$ cat config.mk
export PLATFORM = ihp-sg13g2
export DESIGN_NAME = alu_mul_sequencer_flat
export DESIGN_NICKNAME = d
export VERILOG_FILES = /design/src/rtl/alu_mul_sequencer_if.sv /design/src/rtl/alu_mul_sequencer.sv /design/src/flat_wrapper.sv
export SDC_FILE = /design/constraint.sdc
export NUM_CORES = 1
export LEC_CHECK = 0
export ABC_CLOCK_PERIOD_IN_PS = 4550
export BUFFER_PORTS_ARGS = -buffer_cell sg13g2_buf_2
export CAP_MARGIN = 10
export CORE_ASPECT_RATIO = 1.75
export CORE_UTILIZATION = 45
export DETAILED_ROUTE_END_ITERATION = 16
export PLACE_DENSITY = 0.72
export SLEW_MARGIN = 40
export SYNTH_ARGS = -nofsm -noshare
export SYNTH_HDL_FRONTEND = slang
export SYNTH_SLANG_ARGS = --single-unit
$ cat constraint.sdc
create_clock -name clk -period 4.55 [get_ports clk]
set_input_delay 0.2275 -clock clk [delete_from_list [all_inputs] [get_ports clk]]
set_output_delay 0.2275 -clock clk [all_outputs]
set_load 0.05 [all_outputs]
$ cat src/rtl/alu_mul_sequencer_if.sv
// alu_mul_sequencer_if: start/busy/done handshake and operand/product bus of the multiplier
//   start        issuer -> sequencer  request, honoured only while busy=0
//   multiplicand issuer -> sequencer  operand M, captured on an accepted start
//   multiplier   issuer -> sequencer  operand Q, captured on an accepted start
//   busy         sequencer -> issuer  multiply in flight
//   done         sequencer -> issuer  one-cycle completion pulse
//   product      sequencer -> issuer  registered 64-bit result
interface alu_mul_sequencer_if;
    logic        start;
    logic [31:0] multiplicand;
    logic [31:0] multiplier;
    logic        busy;
    logic        done;
    logic [63:0] product;
    modport master (output start, multiplicand, multiplier, input busy, done, product);
    modport slave (input start, multiplicand, multiplier, output busy, done, product);
endinterface

$ cat src/rtl/alu_mul_sequencer.sv
// alu_mul_sequencer: 32x32->64 unsigned shift-and-add multiplier driving one shared 32-bit ALU
//   alu32:             i_command, i_a, i_b -> o_result, o_carryout (combinational)
//   alu_mul_sequencer: clk, reset (sync, active-high), bus (slave side of alu_mul_sequencer_if)
module alu32 (
    input  logic [2:0]  i_command,
    input  logic [31:0] i_a,
    input  logic [31:0] i_b,
    output logic [31:0] o_result,
    output logic        o_carryout
);
    logic [32:0] w_add;
    logic [32:0] w_sub;
    assign w_add = {1'b0, i_a} + {1'b0, i_b};
    assign w_sub = {1'b0, i_a} + {1'b0, ~i_b} + 33'd1;
    always_comb begin
        o_result   = 32'd0;
        o_carryout = 1'b0;
        case (i_command)
            3'd0:    {o_carryout, o_result} = w_add;
            3'd1:    {o_carryout, o_result} = w_sub;
            3'd2:    o_result = i_a & i_b;
            3'd3:    o_result = i_a | i_b;
            3'd4:    o_result = i_a ^ i_b;
            default: o_result = 32'd0;
        endcase
    end
endmodule

module alu_mul_sequencer (
    input  logic                 clk,
    input  logic                 reset,
    alu_mul_sequencer_if.slave   bus
);
    typedef enum logic [1:0] {IDLE, RUN, DONE} state_t;
    localparam logic [2:0] ALU_ADD = 3'd0;
    state_t      r_state;
    state_t      w_next;
    logic [63:0] r_p;
    logic [31:0] r_m;
    logic [4:0]  r_cnt;
    logic [63:0] r_product;
    logic [31:0] w_sum;
    logic        w_carry;
    logic [63:0] w_step;
    logic        w_last;
    alu32 u_alu (
        .i_command  (ALU_ADD),
        .i_a        (r_p[63:32]),
        .i_b        (r_p[0] ? r_m : 32'd0),
        .o_result   (w_sum),
        .o_carryout (w_carry)
    );
    // add, then shift right one with the ALU carry landing in P[63]
    assign w_step = {w_carry, w_sum, r_p[31:1]};
    assign w_last = (r_cnt == 5'd31);
    always_ff @(posedge clk) begin
        if (reset) r_state <= IDLE;
        else       r_state <= w_next;
    end
    always_comb begin
        w_next = r_state;
        w_next = (r_state == IDLE) ? (bus.start ? RUN : IDLE) :
                 (r_state == RUN)  ? (w_last ? DONE : RUN) : IDLE;
    end
    always_ff @(posedge clk) begin
        if (reset) begin
            r_p       <= 64'd0;
            r_m       <= 32'd0;
            r_cnt     <= 5'd0;
            r_product <= 64'd0;
        end else if (r_state == IDLE && bus.start) begin
            r_p   <= {32'd0, bus.multiplier};
            r_m   <= bus.multiplicand;
            r_cnt <= 5'd0;
        end else if (r_state == RUN) begin
            r_p   <= w_step;
            r_cnt <= r_cnt + 5'd1;
            if (w_last) r_product <= w_step;
        end
    end
    // decoded from the state register only, so no path from start
    assign bus.busy    = (r_state != IDLE);
    assign bus.done    = (r_state == DONE);
    assign bus.product = r_product;
endmodule

$ cat src/flat_wrapper.sv
// flat-port wrapper written by rule: the top's interface ports become plain ports
module alu_mul_sequencer_flat 
  (clk, reset, bus_start, bus_multiplicand, bus_multiplier, bus_busy, bus_done, bus_product);
  alu_mul_sequencer_if bus_i ();
  input  logic clk;
  input  logic reset;
  input wire logic [$bits(bus_i.start)-1:0] bus_start;
  input wire logic [$bits(bus_i.multiplicand)-1:0] bus_multiplicand;
  input wire logic [$bits(bus_i.multiplier)-1:0] bus_multiplier;
  output wire logic [$bits(bus_i.busy)-1:0] bus_busy;
  output wire logic [$bits(bus_i.done)-1:0] bus_done;
  output wire logic [$bits(bus_i.product)-1:0] bus_product;
  assign bus_i.start = bus_start;
  assign bus_i.multiplicand = bus_multiplicand;
  assign bus_i.multiplier = bus_multiplier;
  assign bus_busy = bus_i.busy;
  assign bus_done = bus_i.done;
  assign bus_product = bus_i.product;
  alu_mul_sequencer u_core (.clk(clk), .reset(reset), .bus(bus_i));
endmodule
==> results.py, run 1 <==
metrics = {
    "outcome": {
        "status": "complete, but fails checks",
        "failed_checks": "max-fanout violations",
    },
    "die": {
        "tap_cells": 0,
        "core-area_mm2": 0.0405,
        "dieArea_mm2": 0.0572,
        "num_rows": 70,
        "initial_core_util_pct": 45.7,
        "io_pins": 133,
        "dieWidth_um": 188,
        "die-height_um": 303,
    },
    "synth": {
        "ys_top_cells_by_area": "dfrbpq_1, nand2_1, a21oi_1, nor2_1, o21ai_1",
        "yosysWarnings": 1,
        "synth_most_common_cell": "nand2_1",
        "synth.top_cell.area_share_pct": 44.1,
        "ys_ff_latch": 167,
        "syn-instance-count": 1295,
        "synth_ff_type": "dfrbpq_1",
        "seq_area_frac_synth_pct": 44.1,
        "yosysUniqueCellTypes": 32,
        "syn_area_per_cell_um2": 14.3,
        "synth_top_area_cell": "dfrbpq_1",
        "synth_common_cells": "nand2_1, a21oi_1, dfrbpq_1, nor2_1, buf_1",
        "syn_area_mm2": 0.0185,
    },
    "sta": {
        "final_hold_viol_count": 0,
        "fmax_ghz": 0.330,
        "finalSetupViolations": 0,
        "rsz0062_at_grt": "false",
        "maxSlewViolCount": 0,
        "drv_fanout": 1,
        "setup_tns_ns": 0,
        "period_share_pct": 66.6,
        "skew_ns": 0.00991,
        "worst_pin_slew_ns": 0.519,
        "slew_headroom_pct": 79.3,
        "finalCriticalPeriod_ns": 3.03,
        "worst_hold_slack_ns": 0.0269,
    },
    "routing": {
        "avgViaCountPerCell": 5.88,
        "drc": 0,
        "drt-initial-drc-count": 655,
        "postRouteAntennaNets": 0,
        "firstDrtPassIters": 4,
        "dr_total_vias": 9770,
        "wl_per_cell_um": 23.8,
        "wirelength_mm": 39.5,
    },
    "critical_path": {
        "cp_max_fo": 8,
        "cp-start-kind": "register",
        "crit_path_end_kind": "register",
        "criticalPathCategory": "register to register",
        "crit_required_ns": 4.81,
        "critical_path_arrival_ns": 3.29,
    },
    "layout": {
        "area_growth_pct": 20.7,
        "postLayoutCoreUtil_pct": 55.2,
        "diodes": 0,
        "finalNonFillerCells": 1662,
        "num-nets-final": 1724,
        "drive_gt1_share_pct": 11.1,
        "fin_area_mm2": 0.0224,
    },
    "place": {
        "hpwl_mm": 31.2,
        "placed_area_mm2": 0.0205,
        "gp_congestion": 0.516,
        "dp_cells": 1589,
        "io_buffers": 132,
    },
    "global_route": {
        "antenna_found_initial": 0,
        "grt_max_degree": 17,
        "gr-total-overflow": 0,
        "grt_pass1_vias": 9414,
        "grt_pass1_wl_mm": 62.1,
        "grt_use_total_pct": 9.23,
    },
    "power_and_ir_drop": {
        "power.leakage_nw": 1230,
        "max-vdd-ir-drop_uv": 3400,
        "power_density_mw_per_mm2": 173,
    },
    "clocking": {
        "root_buffer": "buf_8",
        "insertion_delay_ns": 0.38,
        "post-cts-setup-buffer-count": 0,
        "cts_sinks": 167,
        "cts_tree": "built",
        "htree_levels": 5,
        "cts_made_buffers": 49,
        "clock_path_buffers": 3,
        "cts.clk_slew.worst_paths_ns": 0.03,
    },
    "hold_path": {
        "worstHoldPathType": "primary input to register",
    },
    "flow_run": {
        "maxCapViolCount": 0,
    },
}
[path summary, 6_finish.rpt]
kind | startpoint | to | slack, ns | cells after the start
min | bus_multiplicand[1] | u_core.r_m[1]$_SDFFE_PP0P_ | 0.03 | 3
max reg2reg | u_core.r_p[0]$_SDFFE_PP0P_ | u_core.r_p[58]$_SDFFE_PP0P_ | 1.52 | 15
max | u_core.r_p[0]$_SDFFE_PP0P_ | u_core.r_p[58]$_SDFFE_PP0P_ | 1.52 | 15
min reg2reg | u_core.bus.product[2]$_SDFFE_PP0P_ | u_core.bus.product[2]$_SDFFE_PP0P_ | 0.30 | 2
[flip-flops by register name, indices dropped and copies added, names as in the netlist]
signal	flops
u_core.r_state	2
u_core.r_p	64
u_core.r_cnt	5
u_core.bus.product	64
u_core.r_m	32
[per-stage QoR]
step	worst slack, ns	power (W)
floorplan	2.32	0.00225
CTS	1.55	0.00388
global route	1.27	0.00398
finish	1.52	0.00387
global placement	1.68	0.00232
detailed placement	1.58	0.00232
[power breakdown]
part	internal [W]	switching [W]	total, W
Combinational	0.0000859	0.000152	0.000238
Sequential	0.00204	0.0000351	0.00208
Clock	0.00105	0.000500	0.00155
[layout by cell type (no fill, tap or decap), types with 17 or more instances in the layout]
cell type	instances
tiehi	167
and2_1	17
nand3_1	32
buf_8	33
a21oi_1	179
a221oi_1	18
dfrbpq_1	167
buf_1	124
xnor2_1	38
xor2_1	31
a21o_1	20
nor2b_1	30
o21ai_1	84
dlygate4sd3_1	17
nor2_1	132
nor3_1	33
buf_2	132
a22oi_1	60
nand2_1	244
inv_1	31
[routing by layer]
layer / track usage [%] / vias up / wire length (um)
Metal5: 0 / - / 0
Metal4: 0.826 / 0 / 2520
Metal3: 12.4 / 327 / 15100
Metal2: 25.3 / 4369 / 21900
Metal1: - / 5074 / -
[cells by family after synthesis]
kind of cell	synth area share, %
compound gates	19.2
xor+xnor	5.40
buf+inv	7.72
flops	44.1
mux	0.294
other cells	0.0392
simple gates	23.2
[worst max-delay path: stages, from the launching register on]
cell and delay [ns]:
dfrbpq_1 0.25, buf_1 0.21, buf_1 0.19, nand2_1 0.09, o21ai_1 0.22, a21o_1 0.13
o21ai_1 0.09, a221oi_1 0.45, a221oi_1 0.23, o21ai_1 0.16, a21o_1 0.19, a221oi_1 0.10
o21ai_1 0.23, xnor2_1 0.15, mux2_1 0.19, nand3_1 0.03
[final cells by class]
class | instances | area [um2]
inverters | 25 | 142
flip-flops and latches | 167 | 8180
repair buffers | 273 | 2380
multi-input cells | 974 | 8920
clock inverters | 7 | 38.1
clock buffers | 49 | 1500
tie cells | 167 | 1210
fillers | 2334 | 18100
[timing repair]
action,4_1_cts,5_1_grt
endpoints found under the hold margin,11,6
hold buffers,11,6
resized for setup,0,0
Note: power is estimated with default switching activity, not from simulation.
==> inputs of run 2 (changes only) <==
Settings changed: ABC_CLOCK_PERIOD_IN_PS 4550 to 2900.
Clock period 4.55 ns to 2.9 ns, I/O delays scaled along.
==> run 2 against run 1 <==
  * The run still ends with max-fanout violations unresolved
  * Fmax rose by 14%
  * First-iteration DRC count fell by 3.2%
  * Clock power rose by 57%
  * Highest routed layer unchanged
==> results.py, run 2 (same netlist as run 1, synthesis figures left out) <==
metrics = {
    "clocking": {
        "insertion_delay_ns": 0.39,
        "cts_hold_buf": 63,
        "cts_sinks": 167,
        "ctsResizeCount": 0,
        "htree_levels": 5,
        "cts_made_buffers": 49,
        "post-cts-setup-buffer-count": 0,
        "root_buffer": "buf_8",
        "cts_tree": "built",
        "cts.clk_slew.worst_paths_ns": 0.03,
        "clock_path_buffers": 3,
    },
    "sta": {
        "final_hold_viol_count": 0,
        "finalCriticalPeriod_ns": 2.65,
        "maxSlewViolCount": 0,
        "period_share_pct": 91.4,
        "skew_ns": 0.0126,
        "fin_ws_ns": 0.249,
        "slew_headroom_pct": 73.8,
        "rsz0062_at_grt": "false",
        "worst_pin_slew_ns": 0.657,
        "fmax_ghz": 0.377,
        "finalSetupViolations": 0,
        "drv_fanout": 1,
        "setup_tns_ns": 0,
    },
    "flow_run": {
        "maxCapViolCount": 0,
    },
    "power_and_ir_drop": {
        "max-vdd-ir-drop_uv": 7020,
        "power.leakage_nw": 1210,
        "power_density_mw_per_mm2": 263,
    },
    "critical_path": {
        "crit_required_ns": 3.15,
        "r2r_cells": 14,
        "crit_path_end_kind": "register",
        "critical_path_arrival_ns": 2.90,
        "cp_max_fo": 7,
        "criticalPathCategory": "register to register",
        "cp-start-kind": "register",
        "r2r_end": "u_core.r_p[61]$_SDFFE_PP0P_",
        "regToRegSetupSlack_ns": 0.25,
        "r2r-start": "u_core.r_p[41]$_SDFFE_PP0P_",
    },
    "routing": {
        "metal2_length_mm": 23.0,
        "postRouteAntennaNets": 0,
        "wl_per_cell_um": 23.4,
        "firstDrtPassIters": 5,
        "dr_total_vias": 10000,
        "avgViaCountPerCell": 5.84,
        "wirelength_mm": 40.2,
        "routed-wl-metal3_mm": 14.8,
        "wl_metal4_mm": 2.47,
        "drc": 0,
        "drt-initial-drc-count": 634,
    },
    "global_route": {
        "antenna_found_initial": 0,
        "grt_max_degree": 17,
        "grt_pass1_wl_mm": 63.5,
        "grt_use_total_pct": 9.46,
        "gr-total-overflow": 0,
        "grt_pass1_vias": 9519,
    },
    "outcome": {
        "status": "complete, but fails checks",
        "failed_checks": "max-fanout violations",
    },
    "die": {
        "dieArea_mm2": 0.0572,
        "dieWidth_um": 188,
        "initial_core_util_pct": 45.7,
        "num_rows": 70,
        "io_pins": 133,
        "die-height_um": 303,
        "core-area_mm2": 0.0405,
        "tap_cells": 0,
    },
    "layout": {
        "fin_area_mm2": 0.0232,
        "final_common_cell": "nand2_1",
        "area_growth_pct": 25.1,
        "diodes": 0,
        "num-nets-final": 1778,
        "drive_gt1_share_pct": 10.8,
        "final_cell_mix": "nand2_1, a21oi_1, dfrbpq_1, tiehi",
    },
    "place": {
        "hpwl_mm": 31.7,
        "io_buffers": 132,
        "pre_cts_ws_ns": 0.306,
        "placed_area_mm2": 0.0206,
        "gp_congestion": 0.524,
    },
    "hold_path": {
        "hp-start": "reset",
        "worstHoldPathType": "primary input to register",
        "holdPathEnd": "u_core.r_p[41]$_SDFFE_PP0P_",
        "holdPathStages": 4,
    },
}
==> run 2: cell types whose count changed in the layout (fill, tap and decap cells not counted) <==
cell,before,now
dlygate4sd3_1,17,63
buf_1,124,132
==> run 2: how the worst max path moves through the flow <==
| stage | startpoint | endpoint | slack, ns |
|---|---|---|---|
| after floorplan | u_core.r_m[1]$_SDFFE_PP0P_ | u_core.r_p[61]$_SDFFE_PP0P_ | 0.67 |
| after global placement | u_core.r_p[41]$_SDFFE_PP0P_ | u_core.bus.product[61]$_SDFFE_PP0P_ | 0.36 |
| after detailed placement | u_core.r_m[1]$_SDFFE_PP0P_ | u_core.r_p[61]$_SDFFE_PP0P_ | 0.31 |
| after CTS | u_core.r_p[41]$_SDFFE_PP0P_ | u_core.r_p[61]$_SDFFE_PP0P_ | 0.31 |
| after global routing | u_core.r_p[33]$_SDFFE_PP0P_ | u_core.r_p[61]$_SDFFE_PP0P_ | 0.02 |
| final | u_core.r_p[41]$_SDFFE_PP0P_ | u_core.r_p[61]$_SDFFE_PP0P_ | 0.25 |
==> run 2: worst max-delay path: stages, from the launching register on <==
cell	delay, ns
dfrbpq_1	0.25
buf_1	0.18
nor2_1	0.10
a221oi_1	0.17
nand4_1	0.16
and2_1	0.11
a221oi_1	0.32
a221oi_1	0.17
or4_1	0.28
a21o_1	0.13
a221oi_1	0.20
or3_1	0.13
nand3_1	0.09
xor2_1	0.13
a21oi_1	0.10
==> run 2: through the flow <==
step                hold WS (ns)  utilization [%]  total power (W)  std cells
finish                    0.0482             57.2          0.00610       1716
CTS                       0.0398             57.2          0.00613       1716
global route              0.0420             57.2          0.00630       1716
floorplan                  0.251                -          0.00354       1461
global placement           0.286             50.9          0.00363       1597
detailed placement         0.292             50.9          0.00364       1597
==> run 2: per-layer routing <==
metal	track usage, %	up-vias	share of wire [%]
Metal4	0.494	0	6.1
Metal2	27.2	4463	57
Metal1	-	5193	-
Metal3	11.9	359	37
Metal5	0	-	0
==> run 2: report_power, final <==
group / total (W) / internal, W / switching (W)
combinational: 0.000409 / 0.000168 / 0.000240
sequential: 0.00326 / 0.00321 / 0.0000564
clock: 0.00243 / 0.00164 / 0.000782
==> run 2: cell type report <==
class,count,area [um2]
tie cells,167,1210
clock buffers,49,1500
fillers,2245,17300
repair buffers,327,3180
multi-input cells,974,8920
clock inverters,7,38.1
inverters,25,142
flip-flops and latches,167,8180
==> inputs of run 3 (changes only) <==
Settings changed: ABC_CLOCK_PERIOD_IN_PS 2900 to 3300, PLACE_DENSITY 0.72 to 0.76.
Clock period 2.9 ns to 3.3 ns, I/O delays scaled along.
==> run 3 against run 2 <==
  * The flow still finishes with violations (max-fanout violations)
  * Routed wire length down 0.96%
  * Global-route usage decreased by 0.18 points
  * Final cell count shrank 0.64%
==> results.py, run 3 (same netlist as run 1, synthesis figures left out) <==
metrics = {
    "critical_path": {
        "r2r_cells": 14,
        "crit_path_end_kind": "register",
        "critical_path_arrival_ns": 2.93,
        "regToRegSetupSlack_ns": 0.61,
        "r2r_end": "u_core.r_p[62]$_SDFFE_PP0P_",
        "criticalPathCategory": "register to register",
        "r2r-start": "u_core.r_p[0]$_SDFFE_PP0P_",
        "crit_required_ns": 3.54,
        "cp-start-kind": "register",
        "cp_max_fo": 8,
    },
    "die": {
        "initial_core_util_pct": 45.7,
        "num_rows": 70,
        "dieArea_mm2": 0.0572,
        "io_pins": 133,
        "core-area_mm2": 0.0405,
        "dieWidth_um": 188,
        "die-height_um": 303,
        "tap_cells": 0,
    },
    "outcome": {
        "status": "complete, but fails checks",
        "failed_checks": "max-fanout violations",
    },
    "layout": {
        "num-nets-final": 1767,
        "area_growth_pct": 24.4,
        "fill_cells": 2286,
        "finalNonFillerCells": 1705,
        "drive_gt1_share_pct": 11.0,
        "final_common_cell": "nand2_1",
        "diodes": 0,
        "final_cell_mix": "nand2_1, a21oi_1, dfrbpq_1, tiehi, buf_2",
    },
    "global_route": {
        "grt_pass1_wl_mm": 63.3,
        "grt_use_total_pct": 9.28,
        "grt_pass1_vias": 9698,
        "grt_max_degree": 17,
        "gr-total-overflow": 0,
        "antenna_found_initial": 0,
    },
    "clocking": {
        "cts_tree": "built",
        "root_buffer": "buf_8",
        "cts_sinks": 167,
        "clock_path_buffers": 3,
        "htree_levels": 5,
        "cts.clk_slew.worst_paths_ns": 0.03,
        "cts_made_buffers": 49,
        "insertion_delay_ns": 0.37,
    },
    "routing": {
        "wl_per_cell_um": 23.4,
        "drt-initial-drc-count": 747,
        "avgViaCountPerCell": 5.91,
        "wirelength_mm": 39.8,
        "drc": 0,
        "postRouteAntennaNets": 0,
        "firstDrtPassIters": 5,
        "dr_total_vias": 10100,
    },
    "place": {
        "dp_cells": 1590,
        "gp_congestion": 0.511,
        "io_buffers": 132,
        "hpwl_mm": 31.2,
    },
    "sta": {
        "worst_hold_slack_ns": 0.0301,
        "setup_tns_ns": 0,
        "drv_fanout": 1,
        "fmax_ghz": 0.372,
        "finalCriticalPeriod_ns": 2.69,
        "worst_pin_slew_ns": 0.646,
        "slew_headroom_pct": 74.2,
        "skew_ns": 0.0102,
        "period_share_pct": 81.4,
        "finalSetupViolations": 0,
        "maxSlewViolCount": 0,
        "rsz0062_at_grt": "false",
        "final_hold_viol_count": 0,
    },
    "hold_path": {
        "hp-start": "bus_multiplier[25]",
        "holdPathEnd": "u_core.r_p[25]$_SDFFE_PP0P_",
        "holdPathStages": 3,
        "worstHoldPathType": "primary input to register",
    },
    "power_and_ir_drop": {
        "max-vdd-ir-drop_uv": 12100,
        "power_density_mw_per_mm2": 232,
        "power.leakage_nw": 1200,
    },
    "flow_run": {
        "maxCapViolCount": 0,
    },
}
## run 3: cell types whose count changed in the layout (fill, tap and decap cells not counted), sizes merged
cell and delta:
buf -7, dlygate4sd3 -4
## run 3: cell type report
cell class,instances,area (um2),share of cell area [%]
clock buffer,49,1500,6.52
clock inverter,7,38.1,0.165
inverter,25,142,0.614
multi-input combinational,974,8920,38.7
sequential,167,8180,35.5
tie,167,1210,5.25
timing repair buffer,316,3070,13.3
## run 3: worst max path at each step
| stage | start | end | slack (ns) | depth (start not counted) |
|---|---|---|---|---|
| global placement | u_core.r_p[0]$_SDFFE_PP0P_ | u_core.r_p[58]$_SDFFE_PP0P_ | 0.74 | 15 |
| detailed placement | u_core.r_p[0]$_SDFFE_PP0P_ | u_core.r_p[58]$_SDFFE_PP0P_ | 0.68 | 14 |
| CTS | u_core.r_m[9]$_SDFFE_PP0P_ | u_core.bus.product[61]$_SDFFE_PP0P_ | 0.68 | 14 |
| global route | u_core.r_p[0]$_SDFFE_PP0P_ | u_core.r_p[56]$_SDFFE_PP0P_ | 0.41 | 15 |
| floorplan | u_core.r_m[1]$_SDFFE_PP0P_ | u_core.r_p[61]$_SDFFE_PP0P_ | 1.07 | 16 |
| finish | u_core.r_p[0]$_SDFFE_PP0P_ | u_core.r_p[62]$_SDFFE_PP0P_ | 0.61 | 14 |
## run 3: critical path: stages, from the launching register on
cell and delay, ns:
dfrbpq_1 0.28, buf_1 0.19, nand2_1 0.08, o21ai_1 0.22, a21o_1 0.14, o21ai_1 0.09
a221oi_1 0.36, a221oi_1 0.22, o21ai_1 0.16, a21o_1 0.19, nand4_1 0.12, a21o_1 0.15
a21oi_1 0.14, a221oi_1 0.11, a21oi_1 0.09
## run 3: layer usage
layer / global-route usage (%) / vias up / wire [um]
Metal5: 0 / - / 50
Metal4: 0.602 / 10 / 2760
Metal3: 12.0 / 412 / 14700
Metal2: 26.2 / 4489 / 22300
Metal1: - / 5160 / -
## run 3: through the flow
| step | setup slack, ns | area, um2 | total power, W | utilization [%] |
|---|---|---|---|---|
| 2_1_floorplan | 1.07 | 19700 | 0.00311 | - |
| 3_3_place_gp | 0.740 | 20600 | 0.00319 | 50.7 |
| 3_5_place_dp | 0.675 | 20600 | 0.00320 | 50.7 |
| 4_1_cts | 0.677 | 23000 | 0.00538 | 56.8 |
| 5_1_grt | 0.409 | 23100 | 0.00552 | 56.9 |
| 6_report | 0.613 | 23100 | 0.00535 | 56.9 |
## run 3: report_power, final
part	switching (W)	total, W	internal (W)
clock network	0.000685	0.00213	0.00144
registers	0.0000481	0.00287	0.00282
logic	0.000212	0.000358	0.000145
## run 3: what timing repair did
item                                   in CTS  in global routing
endpoints found under the hold margin      57                  2
gates resized for setup                     0                  0
setup buffers                               0                  0
hold buffers                               57                  2
